$ cat config.mk
export PLATFORM = asap7
export DESIGN_NAME = decoder_scan_flat
export DESIGN_NICKNAME = d
export VERILOG_FILES = /design/src/rtl/decoder_scan_if.sv /design/src/rtl/decoder_scan.sv /design/src/flat_wrapper.sv
export SDC_FILE = /design/constraint.sdc
export NUM_CORES = 1
export LEC_CHECK = 0
export ABC_AREA = 0
export BUFFER_PORTS_ARGS = -buffer_cell BUFx2_ASAP7_75t_R
export CAP_MARGIN = 20
export CORE_AREA = 3 3 7.1 7.3
export CORNER = TC
export DETAILED_ROUTE_END_ITERATION = 16
export DIE_AREA = 0 0 10.1 10.3
export HOLD_SLACK_MARGIN = 6.0
export PLACE_DENSITY_LB_ADDON = 0.08
export SLEW_MARGIN = 20
export SYNTH_ARGS = -nofsm -noshare
export SYNTH_HDL_FRONTEND = slang
export SYNTH_SLANG_ARGS = --single-unit
$ cat constraint.sdc
# times in ps, capacitances in fF
create_clock -name clk -period 150 [get_ports clk]
set_input_delay 30 -clock clk [delete_from_list [all_inputs] [get_ports clk]]
set_output_delay 30 -clock clk [all_outputs]
set_load 1 [all_outputs]
$ cat src/rtl/decoder_scan_if.sv
// decoder_scan_if: address handshake and line-select bus of decoder_scan.
// The control side (master) supplies enable, mode and addresses; the
// decoder (slave) returns ready, the one-hot lines and scan status.
interface decoder_scan_if #(
  parameter int N = 2
);
  logic                en;
  logic                mode;
  logic [N-1:0]        A;
  logic                a_valid;
  logic                a_ready;
  logic [(1<<N)-1:0]   D;
  logic                D_valid;
  logic [N-1:0]        scan_idx;
  logic                wrap;

  modport master (
    output en, mode, A, a_valid,
    input  a_ready, D, D_valid, scan_idx, wrap
  );

  modport slave (
    input  en, mode, A, a_valid,
    output a_ready, D, D_valid, scan_idx, wrap
  );
endinterface

$ cat src/rtl/decoder_scan.sv
// decoder_scan: registered N-to-2^N one-hot line decoder.
// Direct mode decodes addresses captured by a valid/ready handshake.
// Optional scan mode (macro DECODER_SCAN_EN) walks the one-hot output
// across every line, holding each for DWELL cycles, and pulses wrap when
// the sweep returns to line 0. Without the macro, mode is ignored and
// scan_idx/wrap are tied low.
module decoder_scan #(
  parameter int N     = 2,
  parameter int DWELL = 4
) (
  input  logic           clk,
  input  logic           rst,
  decoder_scan_if.slave  bus
);
  localparam int W  = 1 << N;
  localparam int CW = $clog2(DWELL) + 1;

`ifdef DECODER_SCAN_EN
  typedef enum logic [1:0] {IDLE = 2'd0, DIRECT = 2'd1, SCAN = 2'd2} state_t;
`else
  typedef enum logic [1:0] {IDLE = 2'd0, DIRECT = 2'd1} state_t;
`endif

  state_t         state_r, state_s;
  logic [W-1:0]   d_r, d_s;
  logic           d_valid_r, d_valid_s;

`ifdef DECODER_SCAN_EN
  logic [N-1:0]   idx_r, idx_s;
  logic [N-1:0]   idx_inc_s;
  logic [CW-1:0]  cnt_r, cnt_s;
  logic           wrap_r, wrap_s;

  // Next scan index wraps naturally at N bits.
  assign idx_inc_s = idx_r + N'(1);

  // Next-state and next-output decision for all three states.
  always_comb begin
    state_s   = state_r;
    d_s       = d_r;
    d_valid_s = d_valid_r;
    idx_s     = idx_r;
    cnt_s     = cnt_r;
    wrap_s    = 1'b0;
    if (!bus.en) begin
      state_s   = IDLE;
      d_s       = {W{1'b0}};
      d_valid_s = 1'b0;
      idx_s     = {N{1'b0}};
      cnt_s     = {CW{1'b0}};
    end else begin
      case (state_r)
        IDLE: begin
          if (bus.mode) begin
            state_s   = SCAN;
            d_s       = W'(1);
            d_valid_s = 1'b1;
            idx_s     = {N{1'b0}};
            cnt_s     = CW'(DWELL - 1);
          end else begin
            state_s   = DIRECT;
            d_s       = {W{1'b0}};
            d_valid_s = 1'b0;
          end
        end
        DIRECT: begin
          // A same-cycle accept is overridden by the scan entry load.
          if (bus.mode) begin
            state_s   = SCAN;
            d_s       = W'(1);
            d_valid_s = 1'b1;
            idx_s     = {N{1'b0}};
            cnt_s     = CW'(DWELL - 1);
          end else if (bus.a_valid) begin
            d_s       = W'(1) << bus.A;
            d_valid_s = 1'b1;
          end else begin
            d_s       = d_r;
            d_valid_s = d_valid_r;
          end
        end
        SCAN: begin
          if (!bus.mode) begin
            // Leave scan blanked; D stays zero until the first accept.
            state_s   = DIRECT;
            d_s       = {W{1'b0}};
            d_valid_s = 1'b0;
            idx_s     = {N{1'b0}};
            cnt_s     = {CW{1'b0}};
          end else if (cnt_r == {CW{1'b0}}) begin
            idx_s  = idx_inc_s;
            d_s    = W'(1) << idx_inc_s;
            cnt_s  = CW'(DWELL - 1);
            wrap_s = (idx_inc_s == {N{1'b0}});
          end else begin
            cnt_s = cnt_r - CW'(1);
          end
        end
        default: begin
          state_s   = IDLE;
          d_s       = {W{1'b0}};
          d_valid_s = 1'b0;
          idx_s     = {N{1'b0}};
          cnt_s     = {CW{1'b0}};
        end
      endcase
    end
  end

  // State and output registers with synchronous reset.
  always_ff @(posedge clk) begin
    if (rst) begin
      state_r   <= IDLE;
      d_r       <= {W{1'b0}};
      d_valid_r <= 1'b0;
      idx_r     <= {N{1'b0}};
      cnt_r     <= {CW{1'b0}};
      wrap_r    <= 1'b0;
    end else begin
      state_r   <= state_s;
      d_r       <= d_s;
      d_valid_r <= d_valid_s;
      idx_r     <= idx_s;
      cnt_r     <= cnt_s;
      wrap_r    <= wrap_s;
    end
  end

  assign bus.scan_idx = idx_r;
  assign bus.wrap     = wrap_r;
`else
  logic unused_s;

  // Mode and dwell only matter when scan is compiled in.
  assign unused_s = bus.mode ^ (DWELL < 1);

  // Next-state and next-output decision for direct-only operation.
  always_comb begin
    state_s   = state_r;
    d_s       = d_r;
    d_valid_s = d_valid_r;
    if (!bus.en) begin
      state_s   = IDLE;
      d_s       = {W{1'b0}};
      d_valid_s = 1'b0;
    end else begin
      case (state_r)
        IDLE: begin
          state_s   = DIRECT;
          d_s       = {W{1'b0}};
          d_valid_s = 1'b0;
        end
        DIRECT: begin
          if (bus.a_valid) begin
            d_s       = W'(1) << bus.A;
            d_valid_s = 1'b1;
          end else begin
            d_s       = d_r;
            d_valid_s = d_valid_r;
          end
        end
        default: begin
          state_s   = IDLE;
          d_s       = {W{1'b0}};
          d_valid_s = 1'b0;
        end
      endcase
    end
  end

  // State and output registers with synchronous reset.
  always_ff @(posedge clk) begin
    if (rst) begin
      state_r   <= IDLE;
      d_r       <= {W{1'b0}};
      d_valid_r <= 1'b0;
    end else begin
      state_r   <= state_s;
      d_r       <= d_s;
      d_valid_r <= d_valid_s;
    end
  end

  assign bus.scan_idx = {N{1'b0}};
  assign bus.wrap     = 1'b0;
`endif

  assign bus.a_ready = (state_r == DIRECT);
  assign bus.D       = d_r;
  assign bus.D_valid = d_valid_r;
endmodule

$ cat src/flat_wrapper.sv
// flat-port wrapper written by rule: the top's interface ports become plain ports
module decoder_scan_flat 
#(
  parameter int N     = 2,
  parameter int DWELL = 4
)
  (clk, rst, bus_en, bus_mode, bus_A, bus_a_valid, bus_a_ready, bus_D, bus_D_valid, bus_scan_idx, bus_wrap);
  decoder_scan_if #(.N(N)) bus_i ();
  input  logic clk;
  input  logic rst;
  input wire logic [$bits(bus_i.en)-1:0] bus_en;
  input wire logic [$bits(bus_i.mode)-1:0] bus_mode;
  input wire logic [$bits(bus_i.A)-1:0] bus_A;
  input wire logic [$bits(bus_i.a_valid)-1:0] bus_a_valid;
  output wire logic [$bits(bus_i.a_ready)-1:0] bus_a_ready;
  output wire logic [$bits(bus_i.D)-1:0] bus_D;
  output wire logic [$bits(bus_i.D_valid)-1:0] bus_D_valid;
  output wire logic [$bits(bus_i.scan_idx)-1:0] bus_scan_idx;
  output wire logic [$bits(bus_i.wrap)-1:0] bus_wrap;
  assign bus_i.en = bus_en;
  assign bus_i.mode = bus_mode;
  assign bus_i.A = bus_A;
  assign bus_i.a_valid = bus_a_valid;
  assign bus_a_ready = bus_i.a_ready;
  assign bus_D = bus_i.D;
  assign bus_D_valid = bus_i.D_valid;
  assign bus_scan_idx = bus_i.scan_idx;
  assign bus_wrap = bus_i.wrap;
  decoder_scan #(.N(N), .DWELL(DWELL)) u_core (.clk(clk), .rst(rst), .bus(bus_i));
endmodule
==> flow_summary.ini, run 1 <==
[clock_tree]
clockRootBuffer = BUFx2
clk_pin_slew_ps = 12
cts_tree = built
clock_path_buffers = 2
h-tree-depth = 1
cts_buffers = 3
cts_hold_buf = 0
cts.sinks = 6
clk_latency_ps = 36

[drt]
detail_route.first_pass.iterations = 2
drc = 0
vias_per_cell = 3.698
postRouteAntennaNets = 0
drtIter0Drc = 13
drt_wl_total_um = 103
vias = 318
wl_per_cell_um = 1.198

[run_status]
failed_checks = setup timing
status = finished, violations left

[global_route]
grt_pass1_wl_um = 156
grtUsageTotal_pct = 1.324
grt_pass1_vias = 329
grt_max_degree = 10
overflow = 0

[placement]
post-place-ws_ps = 14.13
numPlacedInstances = 74
port-buffer-count = 11
gp_congestion = 0.4488
dp_hpwl_um = 88.30

[critical_path]
start_kind = register
critPathArrivalTime_ps = 122
critPathRequiredTime_ps = 120
path_cells = INVx4 -> BUFx6f
cp-startpoint = u_core.state_r[0]
worstPathMaxFanout = 2
end_kind = output port
critical_path_class = register to output port
reg2reg_from = u_core.state_r[0]
critPathMaxStageDelay_ps = 58
slowest_stage = DFFHQNx1

[logic_synthesis]
yosys.area.top_type = DFFHQNx1
synthCells = 35
synth_top_area_share_pct = 42.70
ys_warn_count = 1
syn-cell-area_um2 = 4.097
synth_ff_type = DFFHQNx1
yosysSeqAreaShare_pct = 42.70
async_flop_share_pct = 0
synth.area.top_cells = DFFHQNx1 43%, OA21x2 12%, AND3x1 8.5%
synth-seq-cells = 6
synth.most_common_cell = INVx1
syn_area_per_cell_um2 = 0.1171
netlist-cell-type-count = 11
synth_common_cells = 8 x INVx1, 6 x DFFHQNx1, 5 x OA21x2

[power]
powerDensity_mw_per_mm2 = 14700
peakVddDrop_mv = 2.589
leakagePower_uw = 0.006888

[cells_and_area]
fillers = 95
multi_input_area_um2 = 1.502
final_cells = 86
drive_above_1_share_pct = 55.36
nNetsFinal = 65
area_delta_synth_final_pct = 62.28
antenna_cells = 0
regArea_um2 = 1.750

[die]
rows = 15
core-area_um2 = 16.40
dieArea_um2 = 104.0
io_pins = 16
die_h_um = 10.30
fp.dieW_um = 10.10
start_util_pct = 24.98

[timing]
fin_crit_ps = 152.2
rsz0062_at_grt = yes
maxSlewHeadroom_pct = 88.08
hold_viol_final = 0
max_freq_mhz = 6571
finalClockSkew_ps = 1.278
worst_slack_ps = -2.175
fin_crit_sh_pct = 101.4
slew_violations = 0
tightest_slew_ps = 38.16
finalSetupViolCount = 2

[hold_path]
hp-class = primary input to register
worstHoldStart = bus_en

[run]
cap_violations = 0
==> flip-flops by register name, summed over array words and instances (netlist names) <==
name	cells
u_core.bus.D	4
u_core.bus.D_valid	1
u_core.state_r	1
==> routing by layer <==
metal	routed length (µm)	global-route usage [%]
M7	0	0
M6	0	0
M5	14	1.292
M4	21	1.925
M3	38	1.816
M2	29	1.808
==> power by group <==
part	switching (µW)	internal, µW
clock	16.6	20.3
sequential	0.525	48.5
combinational	5.54	6.28
==> metrics by stage <==
| stage | utilization (%) | TNS, ps | hold WS [ps] | instance area (µm²) | total power [µW] |
|---|---|---|---|---|---|
| 4_1_cts | 38.31 | -3.960 | 15.84 | 6.284 | 97.81 |
| 3_5_place_dp | 33.51 | 0 | 55.72 | 5.497 | 60.07 |
| 2_1_floorplan | - | 0 | 36.05 | 4.184 | 58.26 |
| 3_3_place_gp | 33.51 | 0 | 55.15 | 5.497 | 59.97 |
| 6_report | 40.53 | -2.474 | 16.42 | 6.648 | 97.71 |
| 5_1_grt | 40.53 | -36.78 | 15.57 | 6.648 | 101.7 |
==> critical path, delay by kind of cell (launching register included) <==
family,cells,cell delay (ps)
buffers and inverters,2,28
DFF,1,58
==> cell families (layout without fill, tap and decap cells) <==
family                 Yosys count  in the layout  share of synthesized area [%]
DFF                              6              6                          42.70
other                            1              3                          1.068
and+or+nand+nor                 10             10                          24.20
AOI/OAI and AO/OA                5              5                          12.46
buffers and inverters           13             32                          19.57
==> what timing repair did <==
item                       4_1_cts  5_1_grt
setup buffers                    5        4
setup endpoints to repair        5       11
gates resized for setup          6        1
==> cell type report <==
type | count | share of cell area [%]
tie cells | 3 | 1.974
clock buffers | 3 | 3.289
repair buffers | 20 | 26.10
inverters | 9 | 6.579
flip-flops and latches | 6 | 26.32
well taps | 30 | 13.16
multi-input cells | 15 | 22.59
==> placed cells by master, fill, tap and decap left out <==
cell,instances
AND2x2,1
AND3x1,4
AND3x4,1
BUFx2,8
BUFx3,14
BUFx6f,1
DFFHQNx1,6
INVx1,8
INVx4,1
NOR2x1,4
OA21x2,5
TIELOx1,3
==> worst paths after layout <==
path              depth (start not counted)                  to  slack [ps]
setup reg to reg                          4     u_core.bus.D[2]           1
hold / removal                            2   u_core.state_r[0]          16
hold reg to reg                           3  u_core.bus.D_valid          86
setup / recovery                          2         bus_a_ready          -2
(Power assumes the default switching activity.)
==> run 2: changes to the inputs <==
==> constraint.sdc (replaced) <==
# times in ps, capacitances in fF
create_clock -name clk -period 150 [get_ports clk]
set_input_delay 22.5 -clock clk [delete_from_list [all_inputs] [get_ports clk]]
set_output_delay 22.5 -clock clk [all_outputs]
set_load 1 [all_outputs]
==> run 2 against run 1 <==
Critical endpoint unchanged. Final cell count shrank 5.8%. Sequential power hardly changed. Register-to-register slack improved by 15 ps. Maximum frequency is 4.5% higher. Global-route usage shrank 0.085 points. The flow now finishes without violations. Wire length down 0.97%. Sequential share of layout area is 2.2 points higher. Clock power hardly changed. Power is 1.0% lower. Combinational power shrank 9%. Clock-buffer cell count unchanged.
==> flow_summary.ini, run 2 (synthesized netlist as in run 1, its figures left out) <==
[run_status]
status = finished, final reports clean

[placement]
placed_cell_area_um2 = 5.497
dp_hpwl_um = 91.10
port-buffer-count = 11
gp_congestion = 0.4488

[drt]
wl_per_cell_um = 1.259
vias_per_cell = 3.667
drtIter0Drc = 15
drc = 0
vias = 297
detail_route.first_pass.iterations = 4
drt_wl_total_um = 102
postRouteAntennaNets = 0

[cells_and_area]
drive_above_1_share_pct = 50.98
antenna_cells = 0
fillers = 99
area_delta_synth_final_pct = 49.82
fin_area_um2 = 6.138
nNetsFinal = 60
layout_commonest_cell = BUFx2
fin_util_pct = 37.42
mostFrequentLayoutCells = 13 x BUFx2, 8 x INVx1, 6 x DFFHQNx1
largest_reg_flops = 4

[critical_path]
reg2reg_from = u_core.state_r[0]
r2r-end = u_core.bus.D[0]
reg2reg_slack_ps = 16
end_kind = output port
critical_path_class = register to output port
start_kind = register
critPathRequiredTime_ps = 128
worst-r2r-cell-count = 3
critPathArrivalTime_ps = 123
worstPathMaxFanout = 2

[timing]
rsz0062_at_grt = yes
finalClockSkew_ps = 1.225
slew_violations = 0
tightest_slew_ps = 38.36
fin_crit_ps = 145.6
fin_crit_sh_pct = 97.04
maxSlewHeadroom_pct = 88.01
finalSetupViolCount = 0
max_freq_mhz = 6870
hold_viol_final = 0

[die]
die_h_um = 10.30
rows = 15
fp.dieW_um = 10.10
start_util_pct = 24.98
core-area_um2 = 16.40
io_pins = 16
dieArea_um2 = 104.0

[clock_tree]
clk_pin_slew_ps = 13
clockRootBuffer = BUFx2
cts.sinks = 6
cts_tree = built
clk_latency_ps = 36
clock_path_buffers = 2
h-tree-depth = 1
cts_buffers = 3

[power]
pwr-share-comb_pct = 11.1
power_switching_uw = 22.60
powerDensity_mw_per_mm2 = 15760
total_power_uw = 96.74
p_seq_share_pct = 50.7
clockPowerShare_pct = 38.2
switching_share_pct = 23.36
leakagePower_uw = 0.005632
peakVddDrop_mv = 2.454
internal-power_uw = 74.13

[global_route]
m2_usage_pct = 1.575
grtUsagem3_pct = 1.645
m4_usage_pct = 1.847
overflow = 0
grt_pass1_vias = 293
grt_pass1_wl_um = 141
top_usage_layer = M4
grtUsageTotal_pct = 1.238
grt_max_degree = 10

[hold_path]
hold_path_depth = 2
min_to = u_core.state_r[0]
hp-class = primary input to register
worstHoldStart = bus_en

[run]
cap_violations = 0
run 2: cell count changes in the layout (fill, tap and decap cells not counted):
cell	delta
BUFx3	-10
BUFx2	+5
run 2: stage by stage:
step                setup WS [ps]  hold slack (ps)  setup TNS, ps  instances
finish                      4.444            8.870              0         81
global route              -0.8055            6.871        -0.8055         81
CTS                        0.5624            8.048              0         77
detailed placement          14.37            48.28              0         74
global placement            14.19            47.64              0         74
floorplan                   17.32            28.55              0         37
run 2: worst max-delay path, stage by stage (launching register included):
cell      delay [ps]
DFFHQNx1          58
INVx4             12
BUFx6f            16
run 2: power groups by stage:
stage | combinational (µW) | clock [µW] | sequential [µW]
after global placement | 9.67 | 0 | 50.3
after detailed placement | 9.78 | 0 | 50.3
after global routing | 11.5 | 40.9 | 48.9
after CTS | 9.79 | 38.2 | 49.0
final | 10.7 | 37.0 | 49.0
after floorplan | 7.97 | 0 | 50.3
run 2: what timing repair did:
item | in CTS | in global routing
resized for setup | 0 | 2
hold buffers | 0 | 0
setup buffers | 0 | 4
setup endpoints to repair | 0 | 5
run 2: routing by layer:
| layer | up-vias | wire (µm) | share of wire [%] |
|---|---|---|---|
| M1 | 130 | - | - |
| M2 | 137 | 29 | 28 |
| M3 | 17 | 37 | 36 |
| M4 | 13 | 20 | 20 |
| M5 | 0 | 13 | 13 |
| M6 | 0 | 0 | 0 |
| M7 | - | 0 | 0 |
run 2: worst max path at each step:
stage | from | endpoint | slack [ps] | depth (start not counted)
2_1_floorplan | u_core.state_r[0] | u_core.bus.D[0] | 17 | 3
3_3_place_gp | u_core.state_r[0] | u_core.bus.D_valid | 14 | 3
3_5_place_dp | u_core.state_r[0] | u_core.bus.D_valid | 14 | 3
4_1_cts | u_core.state_r[0] | bus_a_ready | 0.6 | 2
5_1_grt | u_core.state_r[0] | bus_a_ready | -0.8 | 2
6_report | u_core.state_r[0] | bus_a_ready | 4 | 2
run 2: layout make-up:
class,instances,area [µm²],share of cell area (%)
sequential,6,1.750,28.50
inverter,9,0.4374,7.126
timing repair buffer,15,1.225,19.95
multi-input combinational,15,1.502,24.47
tie,3,0.1312,2.138
clock buffer,3,0.2187,3.563
tap,30,0.8748,14.25
==> run 3: changes to the inputs <==
clock period = 147 ps   (was 150 ps; I/O delays follow)
==> run 3 against run 2 <==
Hold slack got worse by 1.1 ps. Critical path type unchanged. Core utilization is 1.7 points higher. Sequential power grew 2%. Power grew 3.0%. Largest power group unchanged.
==> flow_summary.ini, run 3 (synthesized netlist as in run 1, its figures left out) <==
[run_status]
status = finished, final reports clean

[clock_tree]
clockRootBuffer = BUFx2
cts.sinks = 6
clock_path_buffers = 2
cts_buffers = 3
clk_latency_ps = 36
h-tree-depth = 1
clk_pin_slew_ps = 13
cts_tree = built

[drt]
drt_wl_total_um = 103
vias = 317
postRouteAntennaNets = 0
wl_per_cell_um = 1.226
detail_route.first_pass.iterations = 4
drtIter0Drc = 19
drc = 0
vias_per_cell = 3.774

[critical_path]
end_kind = output port
cp_top_family = flip-flops
critPathArrivalTime_ps = 124
path_cells = INVx4 -> BUFx6f
slowest_stage = DFFHQNx1
critPathRequiredTime_ps = 125
critPathMaxStageDelay_ps = 59
critical_path_class = register to output port
reg2reg_slack_ps = 13
worstPathMaxFanout = 2
cp.buffers_inverters = 2
start_kind = register

[power]
leakagePower_uw = 0.006296
powerDensity_mw_per_mm2 = 15530
peakVddDrop_mv = 2.724

[die]
core-area_um2 = 16.40
io_pins = 16
fp.dieW_um = 10.10
dieArea_um2 = 104.0
die_h_um = 10.30
start_util_pct = 24.98
rows = 15

[placement]
gp_congestion = 0.4488
port-buffer-count = 11
numPlacedInstances = 74
dp_hpwl_um = 89.90

[timing]
finalSetupViolCount = 0
tightest_slew_ps = 38.14
finalClockSkew_ps = 1.535
fin_crit_sh_pct = 99.12
hold_viol_final = 0
rsz0062_at_grt = yes
max_freq_mhz = 6863
maxSlewHeadroom_pct = 88.08
slew_violations = 0
fin_crit_ps = 145.7

[cells_and_area]
fin_util_pct = 39.11
layout_commonest_cell = BUFx2
drive_above_1_share_pct = 53.70
nNetsFinal = 63
area_delta_synth_final_pct = 56.58
antenna_cells = 0
mostFrequentLayoutCells = 12 x BUFx2, 8 x INVx1, 8 x BUFx3
largest_reg_flops = 4
final_cells = 84

[global_route]
grt_max_degree = 10
grtUsageTotal_pct = 1.330
overflow = 0
grt_pass1_vias = 331
grt_pass1_wl_um = 157

[run]
cap_violations = 0

[hold_path]
hp-class = primary input to register
-- run 3: cell count changes in the layout (fill, tap and decap cells not counted), sizes merged --
cell	delta
BUF	+3
-- run 3: metal layers --
| metal | up-vias | part of all wire (%) | routed length [µm] | GRT usage [%] |
|---|---|---|---|---|
| M7 | - | 0 | 0 | 0 |
| M6 | 0 | 0 | 0 | 0 |
| M5 | 0 | 5.8 | 6 | 1.026 |
| M4 | 11 | 20 | 21 | 1.847 |
| M3 | 17 | 44 | 45 | 2.099 |
| M2 | 153 | 29 | 30 | 1.810 |
| M1 | 136 | - | - | - |
-- run 3: cell type report --
| class | instances | area, µm² |
|---|---|---|
| clock buffer | 3 | 0.2187 |
| fill | 93 | 9.987 |
| inverter | 9 | 0.4374 |
| multi-input combinational | 15 | 1.502 |
| sequential | 6 | 1.750 |
| tap | 30 | 0.8748 |
| tie | 3 | 0.1312 |
| timing repair buffer | 18 | 1.502 |
-- run 3: worst register-to-register path, delay by kind of cell, from the launching register on --
family	cells	stage delay [ps]
simple gates	1	29
compound gates	1	23
buf+inv	1	13
flops	1	59
-- run 3: repair_timing --
action | CTS | global route
hold endpoints to repair | 0 | 0
setup endpoints to repair | 5 | 5
hold buffers | 0 | 0
gates resized for setup | 2 | 1
setup buffers | 4 | 3
-- run 3: final timing paths --
check | start | end | cells after the start
min reg2reg | u_core.bus.D_valid | u_core.bus.D_valid | 3
min | bus_en | u_core.state_r[0] | 2
max reg2reg | u_core.state_r[0] | u_core.bus.D[0] | 3
max | u_core.state_r[0] | bus_a_ready | 2
-- run 3: report_power, final --
group	total (µW)	switching, µW	internal (µW)	leakage, µW
Combinational	11.3	5.54	5.76	0.00477
Clock	38.3	17.6	20.7	0.000205
Sequential	50.0	0.540	49.5	0.00132
Total	99.6	23.7	75.9	0.00630
-- run 3: through the flow --
stage          hold slack, ps  total power [µW]  worst slack [ps]  TNS (ps)  area (µm²)
6_report                7.760             99.62             1.296         0       6.415
4_1_cts                 7.390             99.88            0.4265         0       6.138
2_1_floorplan           28.10             59.44             14.32         0       4.184
3_5_place_dp            47.65             61.35             11.22         0       5.497
5_1_grt                 6.716             103.8            -3.341    -5.767       6.415
3_3_place_gp            47.20             61.20             11.19         0       5.497
